===== src/rtl/pipe_pkg.sv =====
// Shared defaults, stage-update select encoding and channel pack/unpack helpers
// for the ID->EX pipeline stage and its load-use comparator.
package pipe_pkg;

    localparam int DATA_W_DEF     = 32;
    localparam int RADDR_W_DEF    = 5;
    localparam int NUM_SRC_DEF    = 2;
    localparam int WB_W_DEF       = 2;
    localparam int M_W_DEF        = 2;
    localparam int EX_W_DEF       = 4;
    localparam int MEM_RD_BIT_DEF = 0;
    localparam int CNT_W_DEF      = 16;
    localparam int SRC_MAX        = 3;

    // Control value loaded into every ctrl bundle bit when a bubble is inserted
    localparam logic BUBBLE_CTRL = 1'b0;

    typedef enum logic [1:0] {
        SEL_LOAD   = 2'd0,
        SEL_STALL  = 2'd1,
        SEL_FLUSH  = 2'd2,
        SEL_BUBBLE = 2'd3
    } stage_sel_e;

    function automatic logic [SRC_MAX*DATA_W_DEF-1:0] data_pack(
        input logic [DATA_W_DEF-1:0] d0,
        input logic [DATA_W_DEF-1:0] d1,
        input logic [DATA_W_DEF-1:0] d2
    );
        return {d2, d1, d0};
    endfunction

    function automatic logic [DATA_W_DEF-1:0] data_chan(
        input logic [SRC_MAX*DATA_W_DEF-1:0] bus,
        input int unsigned                   k
    );
        return bus[k*DATA_W_DEF +: DATA_W_DEF];
    endfunction

    function automatic logic [SRC_MAX*RADDR_W_DEF-1:0] addr_pack(
        input logic [RADDR_W_DEF-1:0] a0,
        input logic [RADDR_W_DEF-1:0] a1,
        input logic [RADDR_W_DEF-1:0] a2
    );
        return {a2, a1, a0};
    endfunction

    function automatic logic [RADDR_W_DEF-1:0] addr_chan(
        input logic [SRC_MAX*RADDR_W_DEF-1:0] bus,
        input int unsigned                    k
    );
        return bus[k*RADDR_W_DEF +: RADDR_W_DEF];
    endfunction

endpackage


===== src/rtl/load_use_detect.sv =====
// Load-use comparator: flags when the load sitting in EX writes a register that
// the instruction currently in ID reads on any of its source channels.
module load_use_detect
    import pipe_pkg::*;
#(
    parameter int NUM_SRC = NUM_SRC_DEF,
    parameter int RADDR_W = RADDR_W_DEF
) (
    input  logic                       stage_valid_i,
    input  logic                       stage_load_i,
    input  logic [RADDR_W-1:0]         stage_rd_i,
    input  logic                       id_valid_i,
    input  logic [NUM_SRC*RADDR_W-1:0] rs_addr_i,
    output logic                       hazard_o
);

    logic [NUM_SRC-1:0] match;

    generate
        for (genvar gi = 0; gi < NUM_SRC; gi++) begin : g_cmp
            assign match[gi] = (rs_addr_i[gi*RADDR_W +: RADDR_W] == stage_rd_i);
        end
    endgenerate

    // x0 is hardwired zero, so a load targeting it can never create a dependency
    assign hazard_o = stage_valid_i & stage_load_i & (stage_rd_i != '0)
                    & id_valid_i & (|match);

endmodule


===== src/rtl/id_ex_pipe_stage.sv =====
// ID->EX stage register with valid bit, stall hold, flush bubble and built-in
// load-use bubble insertion. Define PIPE_PERF_CNT_EN to add saturating event counters.
module id_ex_pipe_stage
    import pipe_pkg::*;
#(
    parameter int DATA_W     = DATA_W_DEF,
    parameter int RADDR_W    = RADDR_W_DEF,
    parameter int NUM_SRC    = NUM_SRC_DEF,
    parameter int WB_W       = WB_W_DEF,
    parameter int M_W        = M_W_DEF,
    parameter int EX_W       = EX_W_DEF,
    parameter int MEM_RD_BIT = MEM_RD_BIT_DEF,
    parameter int CNT_W      = CNT_W_DEF
) (
    input  logic                       clk_i,
    input  logic                       rst_i,
    input  logic                       valid_i,
    input  logic                       stall_i,
    input  logic                       flush_i,
    input  logic [NUM_SRC*DATA_W-1:0]  rs_data_i,
    input  logic [NUM_SRC*RADDR_W-1:0] rs_addr_i,
    input  logic [RADDR_W-1:0]         rd_i,
    input  logic [DATA_W-1:0]          imm_i,
    input  logic [WB_W-1:0]            wb_ctrl_i,
    input  logic [M_W-1:0]             m_ctrl_i,
    input  logic [EX_W-1:0]            ex_ctrl_i,
    output logic                       valid_o,
    output logic [NUM_SRC*DATA_W-1:0]  rs_data_o,
    output logic [NUM_SRC*RADDR_W-1:0] rs_addr_o,
    output logic [RADDR_W-1:0]         rd_o,
    output logic [DATA_W-1:0]          imm_o,
    output logic [WB_W-1:0]            wb_ctrl_o,
    output logic [M_W-1:0]             m_ctrl_o,
    output logic [EX_W-1:0]            ex_ctrl_o,
    output logic                       hazard_o
`ifdef PIPE_PERF_CNT_EN
    ,
    output logic [CNT_W-1:0]           stall_cnt_o,
    output logic [CNT_W-1:0]           flush_cnt_o,
    output logic [CNT_W-1:0]           bubble_cnt_o
`endif
);

    generate
        if (NUM_SRC < 1 || NUM_SRC > SRC_MAX || MEM_RD_BIT < 0 || MEM_RD_BIT >= M_W
            || CNT_W < 1) begin : g_bad_params
            $error("id_ex_pipe_stage: illegal parameter combination");
        end
    endgenerate

    logic                       valid_q,   valid_d;
    logic [NUM_SRC*DATA_W-1:0]  rs_data_q, rs_data_d;
    logic [NUM_SRC*RADDR_W-1:0] rs_addr_q, rs_addr_d;
    logic [RADDR_W-1:0]         rd_q,      rd_d;
    logic [DATA_W-1:0]          imm_q,     imm_d;
    logic [WB_W-1:0]            wb_ctrl_q, wb_ctrl_d;
    logic [M_W-1:0]             m_ctrl_q,  m_ctrl_d;
    logic [EX_W-1:0]            ex_ctrl_q, ex_ctrl_d;

    stage_sel_e sel;
    logic       hazard;

    load_use_detect #(
        .NUM_SRC (NUM_SRC),
        .RADDR_W (RADDR_W)
    ) u_load_use_detect (
        .stage_valid_i (valid_q),
        .stage_load_i  (m_ctrl_q[MEM_RD_BIT]),
        .stage_rd_i    (rd_q),
        .id_valid_i    (valid_i),
        .rs_addr_i     (rs_addr_i),
        .hazard_o      (hazard)
    );

    // Flush beats stall beats load-use bubble beats a normal load
    always_comb begin
        sel = SEL_LOAD;
        if (flush_i) begin
            sel = SEL_FLUSH;
        end else if (stall_i) begin
            sel = SEL_STALL;
        end else if (hazard) begin
            sel = SEL_BUBBLE;
        end
    end

    always_comb begin
        valid_d   = valid_q;
        rs_data_d = rs_data_q;
        rs_addr_d = rs_addr_q;
        rd_d      = rd_q;
        imm_d     = imm_q;
        wb_ctrl_d = wb_ctrl_q;
        m_ctrl_d  = m_ctrl_q;
        ex_ctrl_d = ex_ctrl_q;
        case (sel)
            SEL_FLUSH, SEL_BUBBLE: begin
                // Operand fields keep their old contents; only valid and control are squashed
                valid_d   = 1'b0;
                wb_ctrl_d = {WB_W{BUBBLE_CTRL}};
                m_ctrl_d  = {M_W{BUBBLE_CTRL}};
                ex_ctrl_d = {EX_W{BUBBLE_CTRL}};
            end
            SEL_STALL: begin
            end
            default: begin
                valid_d   = valid_i;
                rs_data_d = rs_data_i;
                rs_addr_d = rs_addr_i;
                rd_d      = rd_i;
                imm_d     = imm_i;
                wb_ctrl_d = valid_i ? wb_ctrl_i : {WB_W{BUBBLE_CTRL}};
                m_ctrl_d  = valid_i ? m_ctrl_i  : {M_W{BUBBLE_CTRL}};
                ex_ctrl_d = valid_i ? ex_ctrl_i : {EX_W{BUBBLE_CTRL}};
            end
        endcase
    end

    always_ff @(posedge clk_i or negedge rst_i) begin
        if (!rst_i) begin
            valid_q   <= 1'b0;
            rs_data_q <= '0;
            rs_addr_q <= '0;
            rd_q      <= '0;
            imm_q     <= '0;
            wb_ctrl_q <= '0;
            m_ctrl_q  <= '0;
            ex_ctrl_q <= '0;
        end else begin
            valid_q   <= valid_d;
            rs_data_q <= rs_data_d;
            rs_addr_q <= rs_addr_d;
            rd_q      <= rd_d;
            imm_q     <= imm_d;
            wb_ctrl_q <= wb_ctrl_d;
            m_ctrl_q  <= m_ctrl_d;
            ex_ctrl_q <= ex_ctrl_d;
        end
    end

    assign valid_o   = valid_q;
    assign rs_data_o = rs_data_q;
    assign rs_addr_o = rs_addr_q;
    assign rd_o      = rd_q;
    assign imm_o     = imm_q;
    assign wb_ctrl_o = wb_ctrl_q;
    assign m_ctrl_o  = m_ctrl_q;
    assign ex_ctrl_o = ex_ctrl_q;
    assign hazard_o  = hazard;

`ifdef PIPE_PERF_CNT_EN
    logic [CNT_W-1:0] stall_cnt_q,  stall_cnt_d;
    logic [CNT_W-1:0] flush_cnt_q,  flush_cnt_d;
    logic [CNT_W-1:0] bubble_cnt_q, bubble_cnt_d;

    // Each counter saturates at all-ones; the select guarantees one increment per edge at most
    always_comb begin
        stall_cnt_d  = stall_cnt_q;
        flush_cnt_d  = flush_cnt_q;
        bubble_cnt_d = bubble_cnt_q;
        if (sel == SEL_STALL && stall_cnt_q != '1) begin
            stall_cnt_d = stall_cnt_q + CNT_W'(1);
        end
        if (sel == SEL_FLUSH && flush_cnt_q != '1) begin
            flush_cnt_d = flush_cnt_q + CNT_W'(1);
        end
        if (sel == SEL_BUBBLE && bubble_cnt_q != '1) begin
            bubble_cnt_d = bubble_cnt_q + CNT_W'(1);
        end
    end

    always_ff @(posedge clk_i or negedge rst_i) begin
        if (!rst_i) begin
            stall_cnt_q  <= '0;
            flush_cnt_q  <= '0;
            bubble_cnt_q <= '0;
        end else begin
            stall_cnt_q  <= stall_cnt_d;
            flush_cnt_q  <= flush_cnt_d;
            bubble_cnt_q <= bubble_cnt_d;
        end
    end

    assign stall_cnt_o  = stall_cnt_q;
    assign flush_cnt_o  = flush_cnt_q;
    assign bubble_cnt_o = bubble_cnt_q;
`endif

endmodule


===== config.mk =====
export PLATFORM = ihp-sg13g2
export DESIGN_NAME = id_ex_pipe_stage
export DESIGN_NICKNAME = d
export VERILOG_FILES = /design/src/rtl/pipe_pkg.sv /design/src/rtl/load_use_detect.sv /design/src/rtl/id_ex_pipe_stage.sv
export SDC_FILE = /design/constraint.sdc
export NUM_CORES = 1
export LEC_CHECK = 0
export ABC_AREA = 1
export BUFFER_PORTS_ARGS = -buffer_cell sg13g2_buf_2
export CAP_MARGIN = 30
export CORE_MARGIN = 24
export CORE_UTILIZATION = 38
export DETAILED_ROUTE_END_ITERATION = 6
export PLACE_DENSITY_LB_ADDON = 0.12
export SYNTH_ARGS = -nofsm -noshare
export SYNTH_HDL_FRONTEND = slang
export SYNTH_SLANG_ARGS = --single-unit

===== constraint.sdc =====
create_clock -name clk_i -period 1.1 [get_ports clk_i]
set_input_delay 0.22 -clock clk_i [delete_from_list [all_inputs] [get_ports clk_i]]
set_output_delay 0.22 -clock clk_i [all_outputs]
set_load 0.02 [all_outputs]

# After elaboration in Yosys (flattened, before gate mapping)
# Index checks and enable logic that the tools add are counted.
# word_totals
ff_bits,120
# op_classes
eq_ne,5
mux,10
n_bitwise,4
reduce_logical,4
# ops
op,count
5-bit == test,2
2-bit two-way mux,5
2-bit case mux with 2 select lines,2
4-bit case mux with 2 select lines,1
5-bit nonzero test,1
1-bit bitwise AND,4
"2-bit == test, second input constant",2
4-bit two-way mux,1
2-bit OR reduction,2
3-bit OR reduction,1
"2-bit by 1-bit == test with 1-bit output, second input constant",1
1-bit case mux with 2 select lines,1

# Longest topological paths before layout
# Gate-level depths: netlist of the first run.
# logic_depth
word_depth,10
ltp_mapped,13
mapped_depth_nobuf,9

# Cells and area by module
# From an unflattened synthesis of the first run, not the netlist that was laid out.
# hier_totals
hier_cells,538
area_unflattened_um2,9384.1
# by_module_without_submodules
module,n_inst,cells_per_inst,area_per_inst_um2,seq_area_each_um2
id_ex_pipe_stage,1,510,9110.1,5878.7
load_use_detect,1,28,274.0,0.0

# Worst setup path before layout of the first run
# Ideal clock, no wire load.
# synth_timing
kind,flip-flop to flip-flop
startpoint,register rd_q[0] (netlist: rd_o[0])
endpoint,register rd_q[1] (netlist: rd_o[1])
setup_time_ps,120
arrival_ps,1105
required_ps,980
setup_slack_ps,-126
stages_incl_launch_ff,14
path_buffers,4
cell_sequence,dfrbpq_1 -> xnor2_1 -> nand2_1 -> nor2_2 -> nand2_2 -> nand2_2 -> nand2_2 -> buf_8 -> nand3_1 -> buf_8 -> buf_16 -> buf_16 -> nand2_2 -> nand2_1
# synth_via
elab_chain_len,9
elab_cells_between_ends,14
classes_between,eq/ne: 5; mux: 3; bitwise: 3; reduce/logical: 3
# synth_lines
item,line,source
start: declaration,id_ex_pipe_stage.sv:54,"logic [RADDR_W-1:0] rd_q, rd_d;"
start signal: assignment,id_ex_pipe_stage.sv:133,rd_q <= rd_d;
5-bit nonzero test,load_use_detect.sv:26,assign hazard_o = stage_valid_i & stage_load_i & (stage_rd_i != '0)
1-bit bitwise AND,load_use_detect.sv:26,
1-bit bitwise AND,load_use_detect.sv:27,& id_valid_i & (|match);
1-bit bitwise AND *,load_use_detect.sv:27,
2-bit two-way mux *,id_ex_pipe_stage.sv:82,end else if (hazard) begin
2-bit two-way mux *,id_ex_pipe_stage.sv:80,end else if (stall_i) begin
2-bit two-way mux *,id_ex_pipe_stage.sv:78,if (flush_i) begin
2-bit by 1-bit == test with 1-bit output / 2-bit == test (equally long branches),id_ex_pipe_stage.sv:96,case (sel)
3-bit OR reduction (no source line) *,--,
# Every way passes the cells marked *; elsewhere a longest branch is shown, timed or not.
# A chain may end at the register's enable or synchronous reset.

# Final worst setup path of the first run
# layout_timing
startpoint,register rd_q[4] (netlist: rd_o[4])
endpoint,output hazard_o
# layout_via
elab_chain_len,4
elab_cells_between_ends,7
classes_between,eq/ne: 2; bitwise: 3; reduce/logical: 2
# layout_lines
item,line,source
5-bit nonzero test,load_use_detect.sv:26,
1-bit bitwise AND,load_use_detect.sv:26,
1-bit bitwise AND,load_use_detect.sv:27,
1-bit bitwise AND *,load_use_detect.sv:27,
end: declaration,id_ex_pipe_stage.sv:35,output logic hazard_o
# Marked as above.

==> metrics.md, run 1 <==
| Metric | Value |
|---|---|
| Crit-path most repeated cell | `buf_8` |
| Main combinational cell family by area after synthesis | `simple AND/OR/NAND/NOR gates` |
| Hpwl dp | `23700 microns` |
| CTS tree | `built` |
| Avg WL per Cell | `30.0 microns` |
| Vias in the first global route | `5900` |
| Cts-stage hold buffer count | `0` |
| Register bit total from synthesis | `120` |
| Nets | `1100` |
| Clk sinks | `120` |
| Number of remaining DRC errors | `0` |
| Post-synthesis xor/xnor area fraction | `0.0139` |
| Critical path data required time | `0.88 ns` |
| Hold Fails Final Rpt | `0` |
| Critical path, cell by cell | `buf_1 -> buf_8 -> buf_8 -> nor3_2 -> a21oi_2 -> nand2_2 -> buf_8 -> buf_16 -> inv_8 -> buf_16` |
| # fillers | `1472` |
| Net Count, Synth | `688` |
| Leak pwr | `824 nW` |
| RSZ-0062 raised after global routing | `true` |
| Max VDD drop | `19.6 mV` |
| Hold Path Class | `primary input to flop` |
| Metal2 wire length | `15400 microns` |
| Design Power | `14.5 mW` |
| Synth area leader | `dfrbpq_1` |
| Relative slew slack | `0.904` |
| Highest Signal Layer | `Metal4` |
| Synth top cells by count | `153 x nand2_1, 120 x dfrbpq_1, 119 x nand4_1, 94 x nand2_2, 38 x buf_1` |
| Final setup margin | `-0.357 ns` |
| H-tree levels | `5` |
| Multi-input gate area | `3710 sq um` |
| Top_reg_cell synth | `dfrbpq_1` |
| Post-synthesis simple-gate area fraction | `0.338` |
| Measured slew at the worst slew-check pin | `0.240 ns` |
| Largest net degree at the start of global routing | `17` |
| Fin Hold WS | `0.0310 ns` |
| Status | `complete, but fails checks` |
| Initial antenna violation count | `0` |
| Synth warnings | `1` |
| Final setup violation count | `122` |
| Crit. End Element | `output pin` |
| DR vias/cell | `5.52` |
| Row cnt | `43` |
| Grt ovf | `0` |
| CP Class | `flop to output pin` |
| Die Area | `45600 sq um` |
| Max incr delay on CP | `0.19 ns` |
| Fmax | `0.686 GHz` |
| Largest cells by area after synthesis | `dfrbpq_1 56%, nand4_1 12%, nand2_1 11%` |
| Synth Area per Inst | `18.4 sq um` |
| Failing checks | `max-fanout violations, negative setup slack` |
| Slew Limit Fails | `0` |
| Mapped Cells | `564` |
| Crit path DAT | `1.24 ns` |
| Post-route ant nets | `0` |
| Port bufs | `244` |
| Pre-CTS WS | `-0.471 ns` |
| Area grow syn2layout | `51.4%` |
| Clock-pin slew of the registers on the worst-case setup and hold paths | `0.02 ns` |
| Max cap viols | `0` |
| Routed Wire Length | `29500 microns` |
| GRT Overall Usage | `0.0849` |
| Via count | `5430` |
| Fin crit period | `1.46 ns` |
| Core Box Area | `26800 sq um` |
| Clock Skew | `0.00524 ns` |
| Critical Path Slowest Stage Cell | `dfrbpq_2` |
| Clock Path Buffers | `3` |
| Diodes inserted | `0` |
| Post-Syn Area | `10400 sq um` |
| Final Cycle Share | `1.32` |
| GPL Wtd Cong | `0.580` |
| Most common cell in the synthesized netlist | `nand2_1` |
| Multiplexer share of the synthesized area | `0` |
| Pins over their fanout limit | `1` |
| Compound-Gate Fraction of Synth Area | `0.000872` |
| # IOs | `245` |
| Die W | `213 microns` |
| N_taps | `0` |
| Share of layout cells above drive strength 1 | `0.500` |
| Critical path peak fanout | `3` |
| Seq/Total Area, Yosys | `0.565` |
| Cts bufs inserted | `49` |
| Pwr/cell area | `923 nW/um^2` |
| First-pass GRT wire length | `42900 microns` |
| Reg area | `5890 sq um` |
| Starting density of the core | `0.388` |
| Initial DRC Count | `205` |
| Die Span Y | `213 microns` |
| Routed wl Metal3 | `13800 microns` |
| Pre-antenna DRT Iters | `4` |
| Clk Latency, worst-skew pair | `0.37 ns` |
| Metal4 wire len | `379 microns` |
| CTS root buffer | `buf_8` |
| Yosys top cell area share | `0.565` |
| Synth cell types | `18` |
| Crit path launch type | `flop` |
worst paths after layout:
kind,startpoint,end,slack (ns),cells after the start
worst max-delay path,rd_o[4],hazard_o,-0.36,10
worst min-delay path,rs_data_i[18],rs_data_o[18],0.03,3
worst max register to register,rd_o[4],rs_data_o[2],-0.34,14
worst min register to register,imm_o[31],imm_o[31],0.28,2
max in group asynchronous,rst_i,rs_data_o[2],0.66,4
min in group asynchronous,rst_i,imm_o[10],0.13,2
metrics by stage:
stage                     cell area (sq um)  cells  setup TNS [ns]  utilization
after floorplan                       10400    564           -5.15            -
after global placement                13500    907          -15.72        0.503
after detailed placement              13500    909          -19.86        0.503
after CTS                             15500    979          -27.34        0.576
after global routing                  15800    984          -44.33        0.587
final                                 15800    984          -34.70        0.587
critical path: cells and delay by family (launching register included):
kind | cells | cell delay, ns
AND/OR/NAND/NOR | 2 | 0.14
buffers and inverters | 7 | 0.47
flip-flops | 1 | 0.19
AO/OA/AOI/OAI | 1 | 0.08
where the power goes:
part / total, mW / switching, mW / internal [mW]
Sequential: 6.74 / 0.235 / 6.50
Clock: 6.04 / 1.70 / 4.34
Combinational: 1.77 / 0.948 / 0.819
Total: 14.5 / 2.88 / 11.7
flip-flops by register name (all words and copies together), names as in the netlist:
register and cells:
rd_o 5, rs_addr_o 10, ex_ctrl_o 4, wb_ctrl_o 2, imm_o 32, m_ctrl_o 2, valid_o 1, rs_data_o 64
per-layer routing:
| layer | track usage | up-vias |
|---|---|---|
| Metal3 | 0.142 | 67 |
| Metal2 | 0.202 | 2503 |
| Metal1 | - | 2860 |
| Metal4 | 0.00225 | 0 |
| Metal5 | 0 | - |
logic make-up after synthesis:
kind of cell | Yosys count
and+or+nand+nor | 376
DFF | 120
buffers and inverters | 57
AOI/OAI and AO/OA | 1
xor gates and xnor gates | 10
what timing repair did:
item | CTS | global route
setup endpoints to repair | 117 | 122
setup buffers | 14 | 6
endpoints found under the hold margin | 0 | 0
gates resized for setup | 43 | 27
cloned | 0 | 0
pin swaps | 12 | 8
final cells by class:
class / count / share of cell area
repair buffers: 415 / 0.290
multi-input cells: 387 / 0.235
clock inverters: 8 / 0.00276
inverters: 3 / 0.00184
clock buffers: 51 / 0.0964
flip-flops and latches: 120 / 0.374
cells in the final DEF, fill, tap and decap left out:
cell | netlist | routed
buf_8 | 3 | 73
xor2_1 | 3 | 3
dfrbpq_2 | 0 | 5
inv_1 | 3 | 10
inv_8 | 0 | 1
xnor2_1 | 7 | 7
buf_2 | 1 | 275
nor2_1 | 3 | 1
buf_4 | 2 | 9
nand4_1 | 119 | 119
a21oi_2 | 0 | 1
nor2_2 | 2 | 4
nand3_1 | 3 | 3
nor3_2 | 0 | 1
nand2_1 | 153 | 149
buf_1 | 38 | 84
dfrbpq_1 | 120 | 115
nand2_2 | 94 | 98
buf_16 | 10 | 25
nor2b_1 | 1 | 1
(Power assumes the default switching activity.)
==> run 2, diff against run 1 <==
--- a/config.mk
+++ b/config.mk
@@ -6,11 +6,11 @@
 export NUM_CORES = 1
 export LEC_CHECK = 0
 export ABC_AREA = 1
-export BUFFER_PORTS_ARGS = -buffer_cell sg13g2_buf_2
 export CAP_MARGIN = 30
 export CORE_MARGIN = 24
 export CORE_UTILIZATION = 38
 export DETAILED_ROUTE_END_ITERATION = 6
+export DONT_BUFFER_PORTS = 1
 export PLACE_DENSITY_LB_ADDON = 0.12
 export SYNTH_ARGS = -nofsm -noshare
 export SYNTH_HDL_FRONTEND = slang
==> metrics.md, run 2 (synthesized netlist as in run 1, its figures left out) <==
| Metric | Value |
|---|---|
| Hold Fails Final Rpt | `44` |
| DR vias/cell | `6.19` |
| Critical path, cell by cell | `xnor2_1 -> nand2_2 -> nor2_2 -> nand2_2 -> nand2_2 -> nand2_2 -> buf_8 -> buf_16 -> buf_16 -> inv_8` |
| Fmax | `0.703 GHz` |
| Row cnt | `43` |
| Share of layout cells above drive strength 1 | `0.380` |
| Crit path launch | `rd_o[0]` |
| Pwr/cell area | `905 nW/um^2` |
| Crit path DAT | `1.20 ns` |
| Relative slew slack | `0.913` |
| Grt ovf | `0` |
| Core Box Area | `26800 sq um` |
| Diodes inserted | `0` |
| Die Span Y | `213 microns` |
| Hold Path Class | `primary input to asynchronous set/reset pin` |
| Port bufs | `0` |
| Critical path peak fanout | `4` |
| Pre-CTS WS | `-0.403 ns` |
| # IOs | `245` |
| Area grow syn2layout | `52.9%` |
| Die W | `213 microns` |
| Pre-antenna DRT Iters | `4` |
| RSZ-0062 raised after global routing | `true` |
| Clock Path Buffers | `3` |
| Status | `complete, but fails checks` |
| Nets | `931` |
| Critical Path Slowest Stage Cell | `dfrbpq_2` |
| Crit-path most repeated cell | `nand2_2` |
| CP Class | `flop to output pin` |
| First-pass GRT wire length | `41400 microns` |
| GPL Wtd Cong | `0.588` |
| Most frequent cells in the layout | `172 x nand2_2, 119 x nand4_1, 119 x dlygate4sd3_1` |
| Final setup margin | `-0.321 ns` |
| Clk Latency, worst-skew pair | `0.37 ns` |
| Max reg flops | `64` |
| Fin crit period | `1.42 ns` |
| Worst reg2reg startpoint | `rd_o[0]` |
| Final setup violation count | `121` |
| WP buf/inv | `4` |
| Top delay family on crit path | `simple AND/OR/NAND/NOR gates` |
| GRT Overall Usage | `0.0830` |
| Hpwl dp | `20800 microns` |
| Max VDD drop | `12.9 mV` |
| Cts bufs inserted | `49` |
| Avg WL per Cell | `36.3 microns` |
| Initial antenna violation count | `1` |
| Crit path launch type | `flop` |
| Number of remaining DRC errors | `0` |
| Fin Setup TNS | `-22.07 ns` |
| Via count | `5033` |
| Metal2 wire length | `15600 microns` |
| Max cap viols | `0` |
| Die Area | `45600 sq um` |
| Post-route ant nets | `0` |
| Metal4 wire len | `780 microns` |
| Routed wl Metal3 | `13100 microns` |
| Max incr delay on CP | `0.20 ns` |
| Critical path data required time | `0.88 ns` |
| Pins over their fanout limit | `1` |
| Failing checks | `negative hold slack, max-fanout violations, negative setup slack` |
| CTS tree | `built` |
| Slew Limit Fails | `0` |
| Vias in the first global route | `5113` |
| Most common cell after layout, fill and taps aside | `nand2_2` |
| N_taps | `0` |
| Largest net degree at the start of global routing | `121` |
| Routed Wire Length | `29500 microns` |
| H-tree levels | `5` |
| Starting density of the core | `0.388` |
| Leak pwr | `863 nW` |
| Fin Hold WS | `-0.0262 ns` |
| Clk sinks | `120` |
| Clock-pin slew of the registers on the worst-case setup and hold paths | `0.02 ns` |
| Measured slew at the worst slew-check pin | `0.217 ns` |
| Initial DRC Count | `223` |
| Final Cycle Share | `1.29` |
| Crit. End Element | `output pin` |
| Clock Skew | `0.00621 ns` |
| CTS root buffer | `buf_8` |
[run 2: cell types whose count changed in the layout (fill, tap and decap cells not counted)]
cell           delta
nand2_2          +74
buf_16           +20
nor2_2            -2
buf_4             -6
buf_2           -257
buf_8            -12
dlygate4sd3_1   +119
buf_1            -35
nor2_1            +2
nand2_1          -74
[run 2: repair_timing]
action / in CTS / in global routing
setup buffers: 11 / 8
pin swaps: 5 / 10
setup endpoints to repair: 120 / 122
hold buffers: 119 / 0
resized for setup: 37 / 128
hold endpoints to repair: 119 / 0
[run 2: final timing paths]
kind	to	depth (start not counted)	slack (ns)
max	hazard_o	10	-0.32
min	rs_data_o[39]	0	-0.03
max reg2reg	rs_data_o[17]	15	-0.24
min reg2reg	rs_data_o[15]	2	0.35
max in group asynchronous	imm_o[28]	0	1.02
min in group clk_i	valid_o	3	0.06
[run 2: per-stage QoR]
stage          total power [mW]  hold slack [ns]  utilization  instances  area (sq um)
6_report                   14.4          -0.0262        0.593        813         15900
5_1_grt                    14.9           0.0129        0.593        813         15900
4_1_cts                    14.3           0.0216        0.555        807         14900
3_5_place_dp               7.88            0.334        0.410        621         11000
3_3_place_gp               7.87            0.332        0.410        619         11000
2_1_floorplan              7.56            0.280            -        564         10400
[run 2: layer usage]
metal / vias to the layer above / part of all wire / track usage
Metal5: - / 0 / 0
Metal4: 0 / 0.026 / 0.00264
Metal3: 102 / 0.44 / 0.133
Metal2: 2410 / 0.53 / 0.205
Metal1: 2521 / - / -
[run 2: layout make-up]
| type | count | area (sq um) |
|---|---|---|
| Clock buffer | 49 | 1500 |
| Clock inverter | 8 | 43.5 |
| Fill cell | 1307 | 10900 |
| Inverter | 3 | 29.0 |
| Multi-Input combinational cell | 387 | 3970 |
| Sequential cell | 120 | 5890 |
| Timing Repair Buffer | 246 | 4480 |
[run 2: power breakdown]
part | internal, mW | switching, mW | total, mW
sequential | 6.51 | 0.620 | 7.13
clock | 4.32 | 1.72 | 6.04
combinational | 0.751 | 0.484 | 1.23
total | 11.6 | 2.82 | 14.4
==> run 3, diff against run 2 <==
--- a/config.mk
+++ b/config.mk
@@ -8,7 +8,7 @@
 export ABC_AREA = 1
 export CAP_MARGIN = 30
 export CORE_MARGIN = 24
-export CORE_UTILIZATION = 38
+export CORE_UTILIZATION = 50
 export DETAILED_ROUTE_END_ITERATION = 6
 export DONT_BUFFER_PORTS = 1
 export PLACE_DENSITY_LB_ADDON = 0.12
==> metrics.md, run 3 (synthesized netlist as in run 1, its figures left out) <==
| Metric | Value |
|---|---|
| Pins over their fanout limit | `1` |
| Failing checks | `negative hold slack, max-fanout violations, negative setup slack` |
| Critical path data required time | `0.88 ns` |
| Routed wl Metal3 | `12900 microns` |
| Max VDD drop | `32.6 mV` |
| Via count | `5208` |
| RSZ-0062 raised after global routing | `true` |
| Port bufs | `0` |
| Crit. End Element | `output pin` |
| Post-route ant nets | `0` |
| Share of layout cells above drive strength 1 | `0.307` |
| Clock Skew | `0.00399 ns` |
| Slew Limit Fails | `0` |
| Hpwl dp | `20400 microns` |
| GPL Wtd Cong | `0.628` |
| Final Cycle Share | `1.28` |
| Nets | `926` |
| Cts bufs inserted | `49` |
| Pre-antenna DRT Iters | `4` |
| # IOs | `245` |
| Hold Fails Final Rpt | `20` |
| Diodes inserted | `0` |
| Pwr/cell area | `925 nW/um^2` |
| Clock-pin slew of the registers on the worst-case setup and hold paths | `0.03 ns` |
| Final setup margin | `-0.304 ns` |
| Most frequent cells in the layout | `125 x nand2_1, 122 x nand2_2, 122 x dlygate4sd3_1` |
| Starting density of the core | `0.517` |
| Final Instance Area | `15500 sq um` |
| Fin Setup TNS | `-22.43 ns` |
| Area grow syn2layout | `48.8%` |
| Relative slew slack | `0.927` |
| Clock Path Buffers | `3` |
| Crit path DAT | `1.18 ns` |
| Measured slew at the worst slew-check pin | `0.184 ns` |
| Metal2 wire length | `15600 microns` |
| Fin Hold WS | `-0.0252 ns` |
| Row cnt | `37` |
| Routed Wire Length | `30000 microns` |
| Metal4 wire len | `1480 microns` |
| Critical path peak fanout | `3` |
| Grt ovf | `0` |
| H-tree levels | `5` |
| Multi-input gate area | `3790 sq um` |
| N_taps | `0` |
| Core Box Area | `20100 sq um` |
| Leak pwr | `481 nW` |
| # fillers | `704` |
| Design Power | `14.3 mW` |
| CP Class | `flop to output pin` |
| Status | `complete, but fails checks` |
| Initial DRC Count | `436` |
| Reg area | `5890 sq um` |
| CTS tree | `built` |
| Die Area | `37000 sq um` |
| Fin crit period | `1.40 ns` |
| Highest Signal Layer | `Metal5` |
| Die Span Y | `192 microns` |
| DR vias/cell | `6.44` |
| Clk sinks | `120` |
| Number of remaining DRC errors | `0` |
| Avg WL per Cell | `37.1 microns` |
| First-pass GRT wire length | `42400 microns` |
| Clk Latency, worst-skew pair | `0.36 ns` |
| Max reg flops | `64` |
| Crit path launch type | `flop` |
| Fmax | `0.712 GHz` |
| Final setup violation count | `121` |
| Post-route core utilization | `0.769` |
| Largest net degree at the start of global routing | `121` |
| Die W | `192 microns` |
| CTS root buffer | `buf_8` |
| Vias in the first global route | `5220` |
| Max cap viols | `0` |
| Area post-placement | `11000 sq um` |
| Initial antenna violation count | `0` |
| Hold Path Class | `primary input to asynchronous set/reset pin` |
| Most common cell after layout, fill and taps aside | `nand2_1` |
| GRT Overall Usage | `0.106` |
run 3: final timing paths:
kind                            startpoint            end  slack [ns]  depth (start not counted)
worst min register to register   imm_o[20]      imm_o[20]        0.35                          2
worst max register to register     rd_o[2]      imm_o[30]       -0.27                         14
min in group clk_i                 flush_i        valid_o        0.04                          3
worst min-delay path                 rst_i  rs_data_o[27]       -0.03                          0
worst max-delay path               rd_o[3]       hazard_o       -0.30                          9
max in group asynchronous            rst_i       imm_o[1]        0.70                          1
run 3: routing by layer:
metal | up-vias | GRT usage
Metal1 | 2523 | -
Metal2 | 2481 | 0.272
Metal3 | 199 | 0.161
Metal4 | 5 | 0.00377
Metal5 | - | 0
run 3: where the power goes:
part / switching (mW) / internal (mW) / total, mW
clock network: 1.69 / 4.33 / 6.02
registers: 0.619 / 6.51 / 7.13
logic: 0.484 / 0.697 / 1.18
total: 2.79 / 11.5 / 14.3
run 3: critical path, stage by stage (launching register included):
cell,delay (ns)
dfrbpq_2,0.20
xnor2_1,0.10
nand2_1,0.10
nor2_2,0.08
nand2_2,0.05
nand2_2,0.04
nand2_2,0.06
buf_8,0.09
buf_16,0.07
inv_8,0.03
run 3: area by class of cell:
| type | count | share of cell area |
|---|---|---|
| clock buffer | 50 | 0.0976 |
| clock inverter | 8 | 0.00281 |
| sequential | 120 | 0.380 |
| timing repair buffer | 241 | 0.273 |
| inverter | 3 | 0.00187 |
| multi-input combinational | 387 | 0.245 |
run 3: timing repair:
action	CTS	global route
hold buffers	120	2
pin swaps	12	15
endpoints found under the hold margin	120	2
setup buffers	17	5
setup endpoints to repair	117	122
resized for setup	47	51
run 3: per-stage QoR:
step / setup WS [ns] / cells
final: -0.304 / 809
after global routing: -0.381 / 809
after CTS: -0.302 / 810
after detailed placement: -0.298 / 616
after global placement: -0.0503 / 615
after floorplan: -0.0573 / 564
